[src/rtl/mul_div_unit.sv]
// Iterative RV32M multiply/divide unit: one radix-2 shift-add or restoring
// shift-subtract step per clock, with signs resolved at latch time and fixed up on completion.
module mul_div_unit #(
  parameter int XLEN = 32
) (
  input  logic            clk,
  input  logic            rst_n,
  input  logic            Start,
  input  logic [2:0]      Op,
  input  logic [XLEN-1:0] SrcA,
  input  logic [XLEN-1:0] SrcB,
  output logic            Busy,
  output logic            Done,
  output logic [XLEN-1:0] Result
);

  localparam int CW = $clog2(XLEN);

  localparam logic [1:0] IDLE   = 2'd0;
  localparam logic [1:0] CALC   = 2'd1;
  localparam logic [1:0] FINISH = 2'd2;

  logic [1:0]        state;
  logic [CW-1:0]     count;
  logic [2:0]        op_q;
  logic [XLEN-1:0]   a_mag;
  logic [XLEN-1:0]   b_mag;
  logic [XLEN-1:0]   hi;
  logic [XLEN-1:0]   lo;
  logic              neg_res;
  logic              rem_neg;

  logic              is_div;
  logic              sign_a;
  logic              sign_b;
  logic              a_neg;
  logic              b_neg;
  logic [XLEN-1:0]   a_abs;
  logic [XLEN-1:0]   b_abs;
  logic              b_zero;
  logic              ovf;
  logic              special;
  logic [XLEN-1:0]   special_val;

  logic [XLEN:0]     mul_sum;
  logic [XLEN:0]     div_shift;
  logic              div_ge;
  logic [XLEN-1:0]   div_sub;
  logic [XLEN-1:0]   hi_next;
  logic [XLEN-1:0]   lo_next;
  logic [2*XLEN-1:0] prod;
  logic [2*XLEN-1:0] prod_fix;
  logic [XLEN-1:0]   q_fix;
  logic [XLEN-1:0]   r_fix;
  logic [XLEN-1:0]   final_val;

  // Operand decode: MUL is treated as signed since its low half is sign-agnostic.
  always_comb begin
    is_div  = Op[2];
    sign_a  = !Op[0] || (Op == 3'd1);
    sign_b  = (Op[2] && !Op[0]) || (Op[2:1] == 2'b00);
    a_neg   = sign_a && SrcA[XLEN-1];
    b_neg   = sign_b && SrcB[XLEN-1];
    a_abs   = a_neg ? -SrcA : SrcA;
    b_abs   = b_neg ? -SrcB : SrcB;
    b_zero  = (SrcB == '0);
    ovf     = is_div && !Op[0] && (SrcA == {1'b1, {(XLEN-1){1'b0}}}) && (SrcB == '1);
    special = is_div && (b_zero || ovf);
    if (b_zero) special_val = Op[1] ? SrcA : '1;
    else        special_val = Op[1] ? '0 : SrcA;
  end

  // Shared datapath: hi/lo hold the running product, or remainder/quotient when dividing.
  always_comb begin
    mul_sum   = {1'b0, hi} + (lo[0] ? {1'b0, a_mag} : '0);
    div_shift = {hi, lo[XLEN-1]};
    div_ge    = (div_shift >= {1'b0, b_mag});
    div_sub   = div_shift[XLEN-1:0] - b_mag;
    if (op_q[2]) begin
      hi_next = div_ge ? div_sub : div_shift[XLEN-1:0];
      lo_next = {lo[XLEN-2:0], div_ge};
    end else begin
      hi_next = mul_sum[XLEN:1];
      lo_next = {mul_sum[0], lo[XLEN-1:1]};
    end
    prod     = {hi_next, lo_next};
    prod_fix = neg_res ? -prod : prod;
    q_fix    = neg_res ? -lo_next : lo_next;
    r_fix    = rem_neg ? -hi_next : hi_next;
    case (op_q)
      3'd0:          final_val = prod_fix[XLEN-1:0];
      3'd1, 3'd2,
      3'd3:          final_val = prod_fix[2*XLEN-1:XLEN];
      3'd4, 3'd5:    final_val = q_fix;
      default:       final_val = r_fix;
    endcase
  end

  always_ff @(posedge clk or negedge rst_n) begin
    if (!rst_n) begin
      state   <= IDLE;
      count   <= '0;
      op_q    <= '0;
      a_mag   <= '0;
      b_mag   <= '0;
      hi      <= '0;
      lo      <= '0;
      neg_res <= 1'b0;
      rem_neg <= 1'b0;
      Result  <= '0;
    end else begin
      case (state)
        IDLE: begin
          if (Start) begin
            op_q    <= Op;
            a_mag   <= a_abs;
            b_mag   <= b_abs;
            hi      <= '0;
            lo      <= is_div ? a_abs : b_abs;
            neg_res <= a_neg ^ b_neg;
            rem_neg <= a_neg;
            count   <= '0;
            if (special) begin
              Result <= special_val;
              state  <= FINISH;
            end else begin
              state  <= CALC;
            end
          end
        end
        CALC: begin
          hi    <= hi_next;
          lo    <= lo_next;
          count <= count + 1'b1;
          // The last step writes the sign-corrected result so it is valid throughout FINISH.
          if (count == CW'(XLEN-1)) begin
            Result <= final_val;
            state  <= FINISH;
          end
        end
        FINISH:  state <= IDLE;
        default: state <= IDLE;
      endcase
    end
  end

  assign Busy = (state != IDLE);
  assign Done = (state == FINISH);

endmodule

[config.mk]
export PLATFORM = asap7
export DESIGN_NAME = mul_div_unit
export DESIGN_NICKNAME = d
export VERILOG_FILES = /design/src/rtl/mul_div_unit.sv
export SDC_FILE = /design/constraint.sdc
export NUM_CORES = 1
export LEC_CHECK = 0
export BUFFER_PORTS_ARGS = -buffer_cell BUFx2_ASAP7_75t_R
export CAP_MARGIN = 10
export CORE_MARGIN = 2
export CORE_UTILIZATION = 69
export CORNER = BC
export CTS_CLUSTER_DIAMETER = 40
export CTS_CLUSTER_SIZE = 20
export DETAILED_ROUTE_END_ITERATION = 8
export PLACE_DENSITY = 0.9
export SETUP_SLACK_MARGIN = 30.0
export SLEW_MARGIN = 5
export SYNTH_ARGS = -nofsm -noshare
export SYNTH_HDL_FRONTEND = slang
export SYNTH_SLANG_ARGS = --single-unit
[constraint.sdc]
# times in ps, capacitances in fF
create_clock -name clk -period 950 [get_ports clk]
set_input_delay 95 -clock clk [delete_from_list [all_inputs] [get_ports clk]]
set_output_delay 95 -clock clk [all_outputs]
set_load 2 [all_outputs]
==> impl_results.md, run 1 <==
- Core area: roughly 470 sq um
- Clock buffers created by TritonCTS: 17
- Type of the worst min-delay path: flip-flop to flip-flop
- Hold Buf Count CTS: 0
- Top cells by count, synth: AO21x1_ASAP7_75t_R (234), XNOR2x2_ASAP7_75t_R (199), BUFx2_ASAP7_75t_R (188)
- Count of nets left with antenna violations after detail routing: 0
- Top cell family by delay on the critical path: simple AND/OR/NAND/NOR gates
- Maximum number of pins on one net before global-route repair: between 100 and 150
- Post-synthesis cell count: approximately 2700
- Total length of routed M4 wires: 2169 microns
- Number of nets in the layout: 2869
- Maximum level of the CTS H-tree: 4
- CTS tree: done
- Clock tree sinks: between 150 and 200
- Leakage power summed over all cells: roughly 210 nW
- Worst slack at placement: 307.4 ps
- Crit end category: flip-flop
- Netlist area before placement: 331.8 sq um
- Power density over the cells: about 14000 nW/um^2
- Critical path buffers and inverters: 1
- Main area contributors after synthesis: DFFASRHQNx1_ASAP7_75t_R (20%), XNOR2x2_ASAP7_75t_R (9.6%), AO21x1_ASAP7_75t_R (6.2%)
- Proportion of synthesized chip area in sequential cells: 0.1965
- Floorplan row count: 80
- Detailed router's first-iteration violation count: around 1100
- Reg2reg start: lo[0]
- Clock network fraction of design power: 0.066
- Top flip-flop cell by instance count after synthesis: DFFASRHQNx1_ASAP7_75t_R
- Critical-path cell list: BUFx6f > OR4x1 > AO33x2 > OR2x2 > OR2x2 > OR5x1 > OA211x2 > XNOR2x2 > AO21x1 > NOR3x1 > OR5x1 > NAND2x1 > AND4x1 > OA31x2
- Die height: about 26 microns
- Unrepaired setup endpoints after global routing: no
- Initial standard-cell utilization of the core: 0.7024
- Worst-case clock buffer depth: 2
- Hold Startpoint: Result[11]
- Die area: ~670 sq um
- Critical path peak fanout: 100
- Post-CTS setup repair buffer count: 0
- Total negative setup slack: 0 ps
- M2 wire length: 2598 microns
- Crit-path slowest cell: DFFASRHQNx1_ASAP7_75t_R
- Sequential share of power: 0.156
- Die X-Extent: approximately 26 microns
- Via density per instance: between 9 and 10
- Setup ws final: 318.1 ps
- Mean instance size in the synthesized netlist: around 0.12 sq um
- Max stage delay on crit path: 121 ps
- Peak Freq: ~1600 MHz
- Routed length on M3: roughly 4700 microns
- Vias: 29540
- Sw Ratio: 0.4835
- Fin Clk Skew: 12.90 ps
- Wire length per cell after detailed routing: between 3 and 4 microns
- Final setup violation count: 0
- Number of cell instances on the worst register-to-register path: 14
- CP startpoint kind: flip-flop
- Internal Pwr Total: around 2.5 mW
- Worst Hold Path Cells: 1
- Run status: finished, final reports clean
- Worst Hold Endpoint: Result[11]
- Total count of max-transition violations in the final report: 0
- Final-report hold violation count: 0
- Arrival time at the worst endpoint: 681 ps
- Cell type with the highest aggregate area in the netlist: DFFASRHQNx1_ASAP7_75t_R
- Max Cap Violations: 0
- Router iterations before antenna repair: 5
- HPWL after detailed placement: 7715 microns
- Timing startpoint of the critical path: lo[0]
- DRC Markers: 0
- Number of buffers inserted by port buffering: ~100
- Category of the critical setup timing path: flip-flop to flip-flop
- Area delta synth->final: 3.766%
- Combinational cell fraction of total power: 0.778
- Switching power summed over all nets: about 2.4 mW
- First-pass GRT wire length: approximately 15000 microns
- Quantity of gates resized following cts: 0
- Setup slack of the worst register-to-register path: 318 ps
- Register clock-pin slew on the reported worst setup and hold paths: 13 ps
- Min cycle time layout: around 630 ps
- Flops & latches, synth: roughly 170
- Fraction of layout instances using a drive strength above 1: 0.3897
- Final-layout worst hold slack: around 40 ps
- Most frequently used cell type in the post-synthesis netlist: AO21x1_ASAP7_75t_R
- Grt ovf: 0
- Slew at the pin with the worst max-slew slack: around 290 ps
- Required time of the worst setup path: 999 ps
- Largest vdd supply drop: roughly 0.0067 V
- Top cell type's share of synthesized area: 0.1965
- Placer's final routability congestion estimate: between 0.7 and 0.8
- Post-route clock period utilization: 0.6651
- Vias in the first global route: 24700
- Endpoint of the lowest-slack register-to-register path: Result[30]
- Number of distinct standard cells referenced by the synthesized netlist: between 50 and 60
- Root Buffer Master: BUFx8_ASAP7_75t_R
- Yosys warnings: 1
- Clock latency on the worst-skew pair: between 70 and 80 ps
- Fraction of registers with async set or reset after synthesis: 1.000
- Final Routed Wirelength: ~10000 microns
- Gr usage total: 0.1748
- I/O pin total: ~100
- Diode count: 0
- Worst slew margin: 0.1003
how the worst max path moves through the flow:
stage,endpoint,depth (start not counted),slack [ps]
after floorplan,Result[30],22,372
after global placement,Result[23],18,314
after detailed placement,Result[23],18,307
after CTS,Result[30],15,338
after global routing,Result[30],14,317
final,Result[30],14,318
area by class of cell:
type | count | area, sq um
Tap cell | 160 | 4.666
Multi-Input combinational cell | 2160 | 242.8
Clock inverter | 14 | 2.552
Clock buffer | 18 | 5.482
Sequential cell | 172 | 65.20
Inverter | 156 | 6.969
Timing Repair Buffer | 118 | 9.142
Fill cell | 2268 | 128.1
Tie cell | 172 | 7.523
power groups by stage:
stage,sequential (mW),combinational (mW),clock (mW)
finish,0.763,3.81,0.322
CTS,0.755,3.69,0.319
floorplan,0.587,3.43,0
global route,0.772,3.86,0.330
global placement,0.754,3.63,0
detailed placement,0.761,3.68,0
registers in the layout (all words and copies together), names as in the netlist, 2 cells and up:
name and count:
Result 32, lo 32, hi 32, op_q 3, count 5, a_mag 32, b_mag 32, state 2
layer usage:
metal	vias up	global-route usage	share of wire
M3	3824	0.3397	0.46
M4	526	0.07971	0.21
M5	47	0.07003	0.066
M7	-	0.002331	0.0015
M1	9817	-	-
M2	15320	0.3647	0.25
M6	4	0.005028	0.0056
logic make-up after synthesis:
kind of cell	after synthesis	share of synthesized area
fa+ha+maj	68	0.02733
simple gates	988	0.2809
xor+xnor	251	0.1214
flops	172	0.1965
buf+inv	372	0.07193
compound gates	853	0.3018
other cells	1	0.0001318
metrics by stage:
step           cells  power [mW]  utilization  cell area [sq um]
3_3_place_gp    2937       4.383       0.7114              336.1
4_1_cts         2970       4.769       0.7288              344.3
5_1_grt         2970       4.962       0.7288              344.3
3_5_place_dp    2938       4.441       0.7118              336.3
6_report        2970       4.895       0.7288              344.3
2_1_floorplan   2876       4.019            -              339.3
cell usage in the layout (no fill, tap or decap), types with 19 or more instances in the layout:
master,synthesis,final
AO21x1_ASAP7_75t_R,234,234
XNOR2x2_ASAP7_75t_R,199,199
OA21x2_ASAP7_75t_R,175,175
DFFASRHQNx1_ASAP7_75t_R,172,172
TIEHIx1_ASAP7_75t_R,1,172
AND2x2_ASAP7_75t_R,168,168
INVx1_ASAP7_75t_R,151,150
OR2x2_ASAP7_75t_R,131,131
OR3x1_ASAP7_75t_R,126,126
NAND2x1_ASAP7_75t_R,126,125
AND3x1_ASAP7_75t_R,122,121
NOR2x1_ASAP7_75t_R,102,102
BUFx2_ASAP7_75t_R,188,102
OA211x2_ASAP7_75t_R,71,71
AOI21x1_ASAP7_75t_R,71,71
AND4x1_ASAP7_75t_R,68,68
MAJx2_ASAP7_75t_R,66,66
AO221x1_ASAP7_75t_R,58,58
XOR2x2_ASAP7_75t_R,50,50
AO32x1_ASAP7_75t_R,50,50
OR4x1_ASAP7_75t_R,49,49
OAI21x1_ASAP7_75t_R,48,48
OR5x1_ASAP7_75t_R,33,33
AO22x1_ASAP7_75t_R,26,26
NAND3x1_ASAP7_75t_R,25,25
AO31x2_ASAP7_75t_R,19,19
Note: power is estimated with default switching activity, not from simulation.
==> run 2: changes to the inputs <==
- ABC_AREA: not set -> 1
- CORE_UTILIZATION: 69 -> 64
- PLACE_DENSITY: 0.9 -> 0.84
- clock period: 950 -> 595 ps (I/O delays scaled with it)
==> impl_results.md, run 2 <==
- Fraction of layout instances using a drive strength above 1: 0.2297 (was 0.3897)
- Critical-path cell list: INVx2 > NOR2x1 > NOR2x1 > AOI21x1 > OAI21x1 > AOI21x1 > OAI21x1 > NAND2x2 > NAND2x2 > BUFx3 > OAI21x1 > OAI21x1 > NOR2x1 > NAND2x1 > NOR2x1 > AOI21x1 > NOR2x1 > NOR2x1 > OAI21x1 > NAND2x1 > OAI21x1 > NAND2x1 (was BUFx6f > OR4x1 > AO33x2 > OR2x2 > OR2x2 > OR5x1 > OA211x2 > XNOR2x2 > AO21x1 > NOR3x1 > OR5x1 > NAND2x1 > AND4x1 > OA31x2)
- Hold Buf Count CTS: 0 (unchanged)
- Die X-Extent: 27.60 microns (was 25.93 microns)
- Vias: 29330 (was 29540)
- Clock latency on the worst-skew pair: 64 ps (was 72 ps)
- Top cell family by delay on the critical path: simple AND/OR/NAND/NOR gates (unchanged)
- Die area: 761.8 sq um (was 672.3 sq um)
- Power density over the cells: 20590 nW/um^2 (was 14220 nW/um^2)
- Crit-path slowest cell: DFFASRHQNx1_ASAP7_75t_R (unchanged)
- Slew at the pin with the worst max-slew slack: 294.5 ps (was 287.9 ps)
- HPWL after detailed placement: 8796 microns (was 7715 microns)
- CP startpoint kind: flip-flop (unchanged)
- Placer's final routability congestion estimate: 0.6816 (was 0.7125)
- Main area contributors after synthesis: DFFASRHQNx1_ASAP7_75t_R (18%), NOR2x1_ASAP7_75t_R (11%), NAND2x1_ASAP7_75t_R (9.9%) (was DFFASRHQNx1_ASAP7_75t_R (20%), XNOR2x2_ASAP7_75t_R (9.6%), AO21x1_ASAP7_75t_R (6.2%))
- Fin Clk Skew: 8.038 ps (was 12.90 ps)
- Final Routed Wirelength: 10630 microns (was 10240 microns)
- Diode count: 0 (unchanged)
- Arrival time at the worst endpoint: 583 ps (was 681 ps)
- Number of nets in the layout: 3402 (was 2869)
- Category of the critical setup timing path: flip-flop to flip-flop (unchanged)
- Number of cell instances on the worst register-to-register path: 22 (was 14)
- Initial standard-cell utilization of the core: 0.6521 (was 0.7024)
- Critical path buffers and inverters: 2 (was 1)
- Final setup violation count: 0 (unchanged)
- Detailed router's first-iteration violation count: 754 (was 1119)
- Most common library cell in the layout ignoring fill and taps: NOR2x1_ASAP7_75t_R (was AO21x1_ASAP7_75t_R)
- Fraction of registers with async set or reset after synthesis: 1.000 (unchanged)
- Largest vdd supply drop: 0.005718 V (was 0.006706 V)
- Top cell type's share of synthesized area: 0.1829 (was 0.1965)
- Netlist area before placement: 356.5 sq um (was 331.8 sq um)
- Number of distinct standard cells referenced by the synthesized netlist: 46 (was 52)
- Floorplan row count: 86 (was 80)
- Min cycle time layout: 535.5 ps (was 631.9 ps)
- Setup ws final: 59.54 ps (was 318.1 ps)
- Quantity of gates resized following cts: 0 (unchanged)
- Worst slew margin: 0.07973 (was 0.1003)
- Commonest non-fill, non-tap cells in the layout: NOR2x1_ASAP7_75t_R (456), NAND2x1_ASAP7_75t_R (404), INVx1_ASAP7_75t_R (389) (was AO21x1_ASAP7_75t_R (234), XNOR2x2_ASAP7_75t_R (199), OA21x2_ASAP7_75t_R (175))
- Proportion of synthesized chip area in sequential cells: 0.1829 (was 0.1965)
- Most frequently used cell type in the post-synthesis netlist: NOR2x1_ASAP7_75t_R (was AO21x1_ASAP7_75t_R)
- Max Cap Violations: 0 (unchanged)
- Register clock-pin slew on the reported worst setup and hold paths: 11 ps (was 13 ps)
- Required time of the worst setup path: 643 ps (was 999 ps)
- Uppermost layer routed: M6 (was M7)
- Post-CTS setup repair buffer count: 0 (unchanged)
- Core area: 546.7 sq um (was 472.4 sq um)
- Total count of max-transition violations in the final report: 0 (unchanged)
- Post-route clock period utilization: 0.8999 (was 0.6651)
- Number of buffers inserted by port buffering: 103 (unchanged)
- Area delta synth->final: 5.464% (was 3.766%)
- Crit end category: flip-flop (unchanged)
- Gr usage total: 0.1635 (was 0.1748)
- Worst slack at placement: 86.72 ps (was 307.4 ps)
- Post-synthesis cell count: 3141 (was 2705)
- Run status: finished, final reports clean (unchanged)
- Maximum number of pins on one net before global-route repair: 86 (was 107)
- Unrepaired setup endpoints after global routing: no (unchanged)
- I/O pin total: 104 (unchanged)
- Max stage delay on crit path: 77 ps (was 121 ps)
- Via density per instance: 8.344 (was 9.944)
- First-pass GRT wire length: 15290 microns (was 14710 microns)
- Maximum level of the CTS H-tree: 4 (unchanged)
- Cell type with the highest aggregate area in the netlist: DFFASRHQNx1_ASAP7_75t_R (unchanged)
- Reg2reg start: hi[1] (was lo[0])
- CTS tree: done (unchanged)
- Clock tree sinks: 172 (unchanged)
- Critical path peak fanout: 31 (was 100)
- Mean instance size in the synthesized netlist: 0.1135 sq um (was 0.1227 sq um)
- Grt ovf: 0 (unchanged)
- Wire length per cell after detailed routing: 3.023 microns (was 3.447 microns)
- Vias in the first global route: 25520 (was 24700)
- M2 wire length: 2995 microns (was 2598 microns)
- Final-report hold violation count: 0 (unchanged)
- Worst-case clock buffer depth: 2 (unchanged)
- Top cells by count, synth: NOR2x1_ASAP7_75t_R (456), NAND2x1_ASAP7_75t_R (404), INVx1_ASAP7_75t_R (391) (was AO21x1_ASAP7_75t_R (234), XNOR2x2_ASAP7_75t_R (199), BUFx2_ASAP7_75t_R (188))
- Endpoint of the lowest-slack register-to-register path: Result[22] (was Result[30])
- Leakage power summed over all cells: 221.1 nW (was 211.2 nW)
- Total length of routed M4 wires: 1977 microns (was 2169 microns)
- Flops & latches, synth: 172 (unchanged)
- Router iterations before antenna repair: 4 (was 5)
- Type of the worst min-delay path: input port to async pin (was flip-flop to flip-flop)
- Total negative setup slack: 0 ps (unchanged)
- Peak Freq: 1868 MHz (was 1583 MHz)
- Root Buffer Master: BUFx8_ASAP7_75t_R (unchanged)
- Non-filler instance count after layout: 3515 (was 2970)
- Dpl cells: 3483 (was 2938)
- Count of nets left with antenna violations after detail routing: 0 (unchanged)
- Routed length on M3: 5075 microns (was 4721 microns)
- Setup slack of the worst register-to-register path: 60 ps (was 318 ps)
- Clock buffers created by TritonCTS: 17 (unchanged)
- Fillers: 2799 (was 2268)
- Yosys warnings: 1 (unchanged)
- Die height: 27.60 microns (was 25.93 microns)
- Top flip-flop cell by instance count after synthesis: DFFASRHQNx1_ASAP7_75t_R (unchanged)
- DRC Markers: 0 (unchanged)
[run 2: worst register-to-register path, stage delays in order (launching register included)]
cell	delay (ps)
DFFASRHQNx1_ASAP7_75t_R	77
INVx2_ASAP7_75t_R	25
NOR2x1_ASAP7_75t_R	12
NOR2x1_ASAP7_75t_R	11
AOI21x1_ASAP7_75t_R	11
OAI21x1_ASAP7_75t_R	19
AOI21x1_ASAP7_75t_R	15
OAI21x1_ASAP7_75t_R	21
NAND2x2_ASAP7_75t_R	15
NAND2x2_ASAP7_75t_R	39
BUFx3_ASAP7_75t_R	56
OAI21x1_ASAP7_75t_R	45
OAI21x1_ASAP7_75t_R	33
NOR2x1_ASAP7_75t_R	19
NAND2x1_ASAP7_75t_R	18
NOR2x1_ASAP7_75t_R	17
AOI21x1_ASAP7_75t_R	16
NOR2x1_ASAP7_75t_R	15
NOR2x1_ASAP7_75t_R	11
OAI21x1_ASAP7_75t_R	10
NAND2x1_ASAP7_75t_R	16
OAI21x1_ASAP7_75t_R	10
NAND2x1_ASAP7_75t_R	9
[run 2: area by class of cell]
class                   count  area (sq um)  area share
clock buffers              23         6.648     0.01768
clock inverters             9         1.808    0.004809
inverters                 425         19.16     0.05096
multi-input cells        2413         260.6      0.6931
flip-flops and latches    172         65.20      0.1734
well taps                 172         5.016     0.01334
tie cells                 172         7.523     0.02001
repair buffers            129         10.03     0.02668
[run 2: per-layer routing]
layer,up-vias,track usage
M3,2967,0.3257
M5,18,0.05601
M2,15650,0.3394
M6,0,0.001521
M1,10320,-
M4,379,0.07744
M7,-,0
[run 2: per-stage QoR]
step / utilization / hold WS [ps] / area (sq um) / total power, mW
after floorplan: - / 36.88 / 364.0 / 6.306
after global placement: 0.6723 / 38.31 / 367.5 / 6.988
after detailed placement: 0.6723 / 38.68 / 367.5 / 7.052
after CTS: 0.6877 / 3.226 / 376.0 / 7.610
after global routing: 0.6877 / 3.460 / 376.0 / 7.905
final: 0.6877 / 3.108 / 376.0 / 7.740
[run 2: worst max-delay path by stage]
| stage | startpoint | endpoint | slack (ps) | depth (start not counted) |
|---|---|---|---|---|
| finish | hi[1] | Result[22] | 60 | 22 |
| global route | hi[1] | Result[22] | 47 | 22 |
| CTS | hi[1] | Result[30] | 83 | 22 |
| detailed placement | hi[1] | Result[16] | 87 | 22 |
| global placement | hi[1] | Result[18] | 88 | 24 |
| floorplan | lo[0] | Result[14] | 163 | 23 |
[run 2: cells by family (layout without fill, tap and decap cells)]
group / count (synthesis) / count (layout) / synth area share
and+or+nand+nor: 1243 / 1243 / 0.3344
AOI/OAI and AO/OA: 911 / 911 / 0.2821
buffers and inverters: 555 / 586 / 0.08605
xor gates and xnor gates: 224 / 224 / 0.1012
DFF: 172 / 172 / 0.1829
adders and majority gates: 35 / 35 / 0.01329
other: 1 / 172 / 0.0001227
[run 2: where the power goes]
part | switching [mW] | internal [mW]
sequential | 0.272 | 0.718
combinational | 3.85 | 2.35
clock | 0.217 | 0.335
total | 4.34 | 3.40
==> run 3: changes to the inputs <==
- CORE_UTILIZATION: 64 -> 69
- PLACE_DENSITY: 0.84 -> 0.9
- clock period: 595 -> 660 ps (I/O delays scaled with it)
==> impl_results.md, run 3 (synthesis gave the netlist of run 2 again) <==
- HPWL after detailed placement: 8620 microns (was 8796 microns)
- Leakage power summed over all cells: 219.7 nW (was 221.1 nW)
- Initial standard-cell utilization of the core: 0.7031 (was 0.6521)
- Root Buffer Master: BUFx8_ASAP7_75t_R (unchanged)
- CTS tree: done (unchanged)
- Router iterations before antenna repair: 6 (was 4)
- Arrival time at the worst endpoint: 576 ps (was 583 ps)
- Maximum level of the CTS H-tree: 4 (unchanged)
- Vias: 29390 (was 29330)
- Required time of the worst setup path: 703 ps (was 643 ps)
- I/O pin total: 104 (unchanged)
- Final Routed Wirelength: 10420 microns (was 10630 microns)
- Category of the critical setup timing path: flip-flop to flip-flop (unchanged)
- Placer's final routability congestion estimate: 0.7501 (was 0.6816)
- Setup ws final: 127.6 ps (was 59.54 ps)
- Critical-path cell list: INVx2 > NOR2x1 > NOR2x1 > AOI21x1 > OAI21x1 > AOI21x1 > OAI21x1 > NAND2x2 > NAND2x2 > BUFx3 > OAI21x1 > OAI21x1 > NOR2x1 > NAND2x2 > NOR2x1 > INVx1 > NOR2x1 > AOI21x1 > OAI21x1 > NOR2x1 > OAI21x1 > NAND2x1 (was INVx2 > NOR2x1 > NOR2x1 > AOI21x1 > OAI21x1 > AOI21x1 > OAI21x1 > NAND2x2 > NAND2x2 > BUFx3 > OAI21x1 > OAI21x1 > NOR2x1 > NAND2x1 > NOR2x1 > AOI21x1 > NOR2x1 > NOR2x1 > OAI21x1 > NAND2x1 > OAI21x1 > NAND2x1)
- Grt ovf: 0 (unchanged)
- Gr usage total: 0.1720 (was 0.1635)
- Number of buffers inserted by port buffering: 103 (unchanged)
- DRC Markers: 0 (unchanged)
- Max stage delay on crit path: 76 ps (was 77 ps)
- Critical path buffers and inverters: 3 (was 2)
- Worst slack at placement: 139.9 ps (was 86.72 ps)
- M2 wire length: 2758 microns (was 2995 microns)
- CP startpoint kind: flip-flop (unchanged)
- Detailed router's first-iteration violation count: 790 (was 754)
- First-pass GRT wire length: 15110 microns (was 15290 microns)
- Final standard cell area without fillers: 373.5 sq um (was 376.0 sq um)
- Post-route clock period utilization: 0.8066 (was 0.8999)
- Final setup violation count: 0 (unchanged)
- Final-report hold violation count: 0 (unchanged)
- Crit-path slowest cell: DFFASRHQNx1_ASAP7_75t_R (unchanged)
- Fin Clk Skew: 10.09 ps (was 8.038 ps)
- Post-CTS setup repair buffer count: 0 (unchanged)
- Run status: finished, final reports clean (unchanged)
- Die height: 26.73 microns (was 27.60 microns)
- Maximum number of pins on one net before global-route repair: 126 (was 86)
- Slew at the pin with the worst max-slew slack: 276.1 ps (was 294.5 ps)
- Area delta synth->final: 4.777% (was 5.464%)
- Critical path peak fanout: 26 (was 31)
- Via density per instance: 8.400 (was 8.344)
- Hold Buf Count CTS: 0 (unchanged)
- Worst slew margin: 0.1371 (was 0.07973)
- Die X-Extent: 26.73 microns (was 27.60 microns)
- Power density over the cells: 18530 nW/um^2 (was 20590 nW/um^2)
- Unrepaired setup endpoints after global routing: no (unchanged)
- Crit end category: flip-flop (unchanged)
- Largest vdd supply drop: 0.007019 V (was 0.005718 V)
- Top cell family by delay on the critical path: simple AND/OR/NAND/NOR gates (unchanged)
- Vias in the first global route: 25940 (was 25520)
- Fraction of layout instances using a drive strength above 1: 0.2274 (was 0.2297)
- Die area: 714.5 sq um (was 761.8 sq um)
- Peak Freq: 1878 MHz (was 1868 MHz)
- Floorplan row count: 83 (was 86)
- Clock latency on the worst-skew pair: 66 ps (was 64 ps)
- Count of nets left with antenna violations after detail routing: 0 (unchanged)
- Area post-placement: 366.9 sq um (was 367.5 sq um)
- Commonest non-fill, non-tap cells in the layout: NOR2x1_ASAP7_75t_R (456), NAND2x1_ASAP7_75t_R (404), INVx1_ASAP7_75t_R (389) (unchanged)
- Worst-case clock buffer depth: 2 (unchanged)
- Max Cap Violations: 0 (unchanged)
- Total length of routed M4 wires: 2048 microns (was 1977 microns)
- Clock buffers created by TritonCTS: 17 (unchanged)
- Most common library cell in the layout ignoring fill and taps: NOR2x1_ASAP7_75t_R (unchanged)
- Register clock-pin slew on the reported worst setup and hold paths: 11 ps (about the same)
- Min cycle time layout: 532.4 ps (was 535.5 ps)
- Quantity of gates resized following cts: 0 (unchanged)
- Final-layout worst hold slack: 7.261 ps (was 3.108 ps)
- Wire length per cell after detailed routing: 2.979 microns (was 3.023 microns)
- Diode count: 0 (unchanged)
- Timing startpoint of the critical path: hi[1] (unchanged)
- Number of nets in the layout: 3397 (was 3402)
- Total count of max-transition violations in the final report: 0 (unchanged)
- Core Util, Final: 0.7367 (was 0.6877)
- Total negative setup slack: 0 ps (unchanged)
- Routed length on M3: 5013 microns (was 5075 microns)
- Clock tree sinks: 172 (unchanged)
- Type of the worst min-delay path: input port to async pin (unchanged)
- Reg2reg start: hi[1] (unchanged)
- Core area: 507.0 sq um (was 546.7 sq um)
==> run 3: cell type report <==
class / instances / area [sq um]
fill: 2420 / 133.5
timing repair buffer: 124 / 9.594
tap: 166 / 4.841
clock buffer: 22 / 6.197
multi-input combinational: 2413 / 260.6
sequential: 172 / 65.20
clock inverter: 5 / 0.4228
tie: 172 / 7.523
inverter: 425 / 19.16
==> run 3: routing by layer <==
metal / vias to the layer above / share of wire / global-route usage
M7: - / 0.0013 / 0.001812
M6: 6 / 0.0034 / 0.003777
M5: 31 / 0.053 / 0.05894
M4: 397 / 0.20 / 0.07853
M3: 3192 / 0.48 / 0.3500
M2: 15460 / 0.26 / 0.3498
M1: 10310 / - / -
==> run 3: worst reg2reg max path: stages (launching register included) <==
cell	delay, ps
DFFASRHQNx1_ASAP7_75t_R	76
INVx2_ASAP7_75t_R	25
NOR2x1_ASAP7_75t_R	13
NOR2x1_ASAP7_75t_R	12
AOI21x1_ASAP7_75t_R	11
OAI21x1_ASAP7_75t_R	18
AOI21x1_ASAP7_75t_R	16
OAI21x1_ASAP7_75t_R	22
NAND2x2_ASAP7_75t_R	16
NAND2x2_ASAP7_75t_R	49
BUFx3_ASAP7_75t_R	53
OAI21x1_ASAP7_75t_R	31
OAI21x1_ASAP7_75t_R	39
NOR2x1_ASAP7_75t_R	23
NAND2x2_ASAP7_75t_R	15
NOR2x1_ASAP7_75t_R	15
INVx1_ASAP7_75t_R	11
NOR2x1_ASAP7_75t_R	11
AOI21x1_ASAP7_75t_R	12
OAI21x1_ASAP7_75t_R	12
NOR2x1_ASAP7_75t_R	13
OAI21x1_ASAP7_75t_R	9
NAND2x1_ASAP7_75t_R	10
==> run 3: power breakdown <==
part / switching [mW] / internal [mW]
Sequential: 0.256 / 0.648
Combinational: 3.46 / 2.12
Clock: 0.173 / 0.273
Total: 3.89 / 3.04
==> run 3: through the flow <==
step	cells	power [mW]
floorplan	3312	5.685
global placement	3472	6.252
detailed placement	3472	6.335
CTS	3499	6.790
global route	3499	7.049
finish	3499	6.923
==> run 3: final timing paths <==
check / depth (start not counted) / to / slack, ps
setup / recovery: 22 / Result[29] / 128
hold / removal: 1 / count[0] / 7
setup reg to reg: 22 / Result[29] / 128
hold reg to reg: 1 / Result[1] / 40
max in group asynchronous: 2 / hi[21] / 501
min in group clk: 2 / op_q[0] / 15
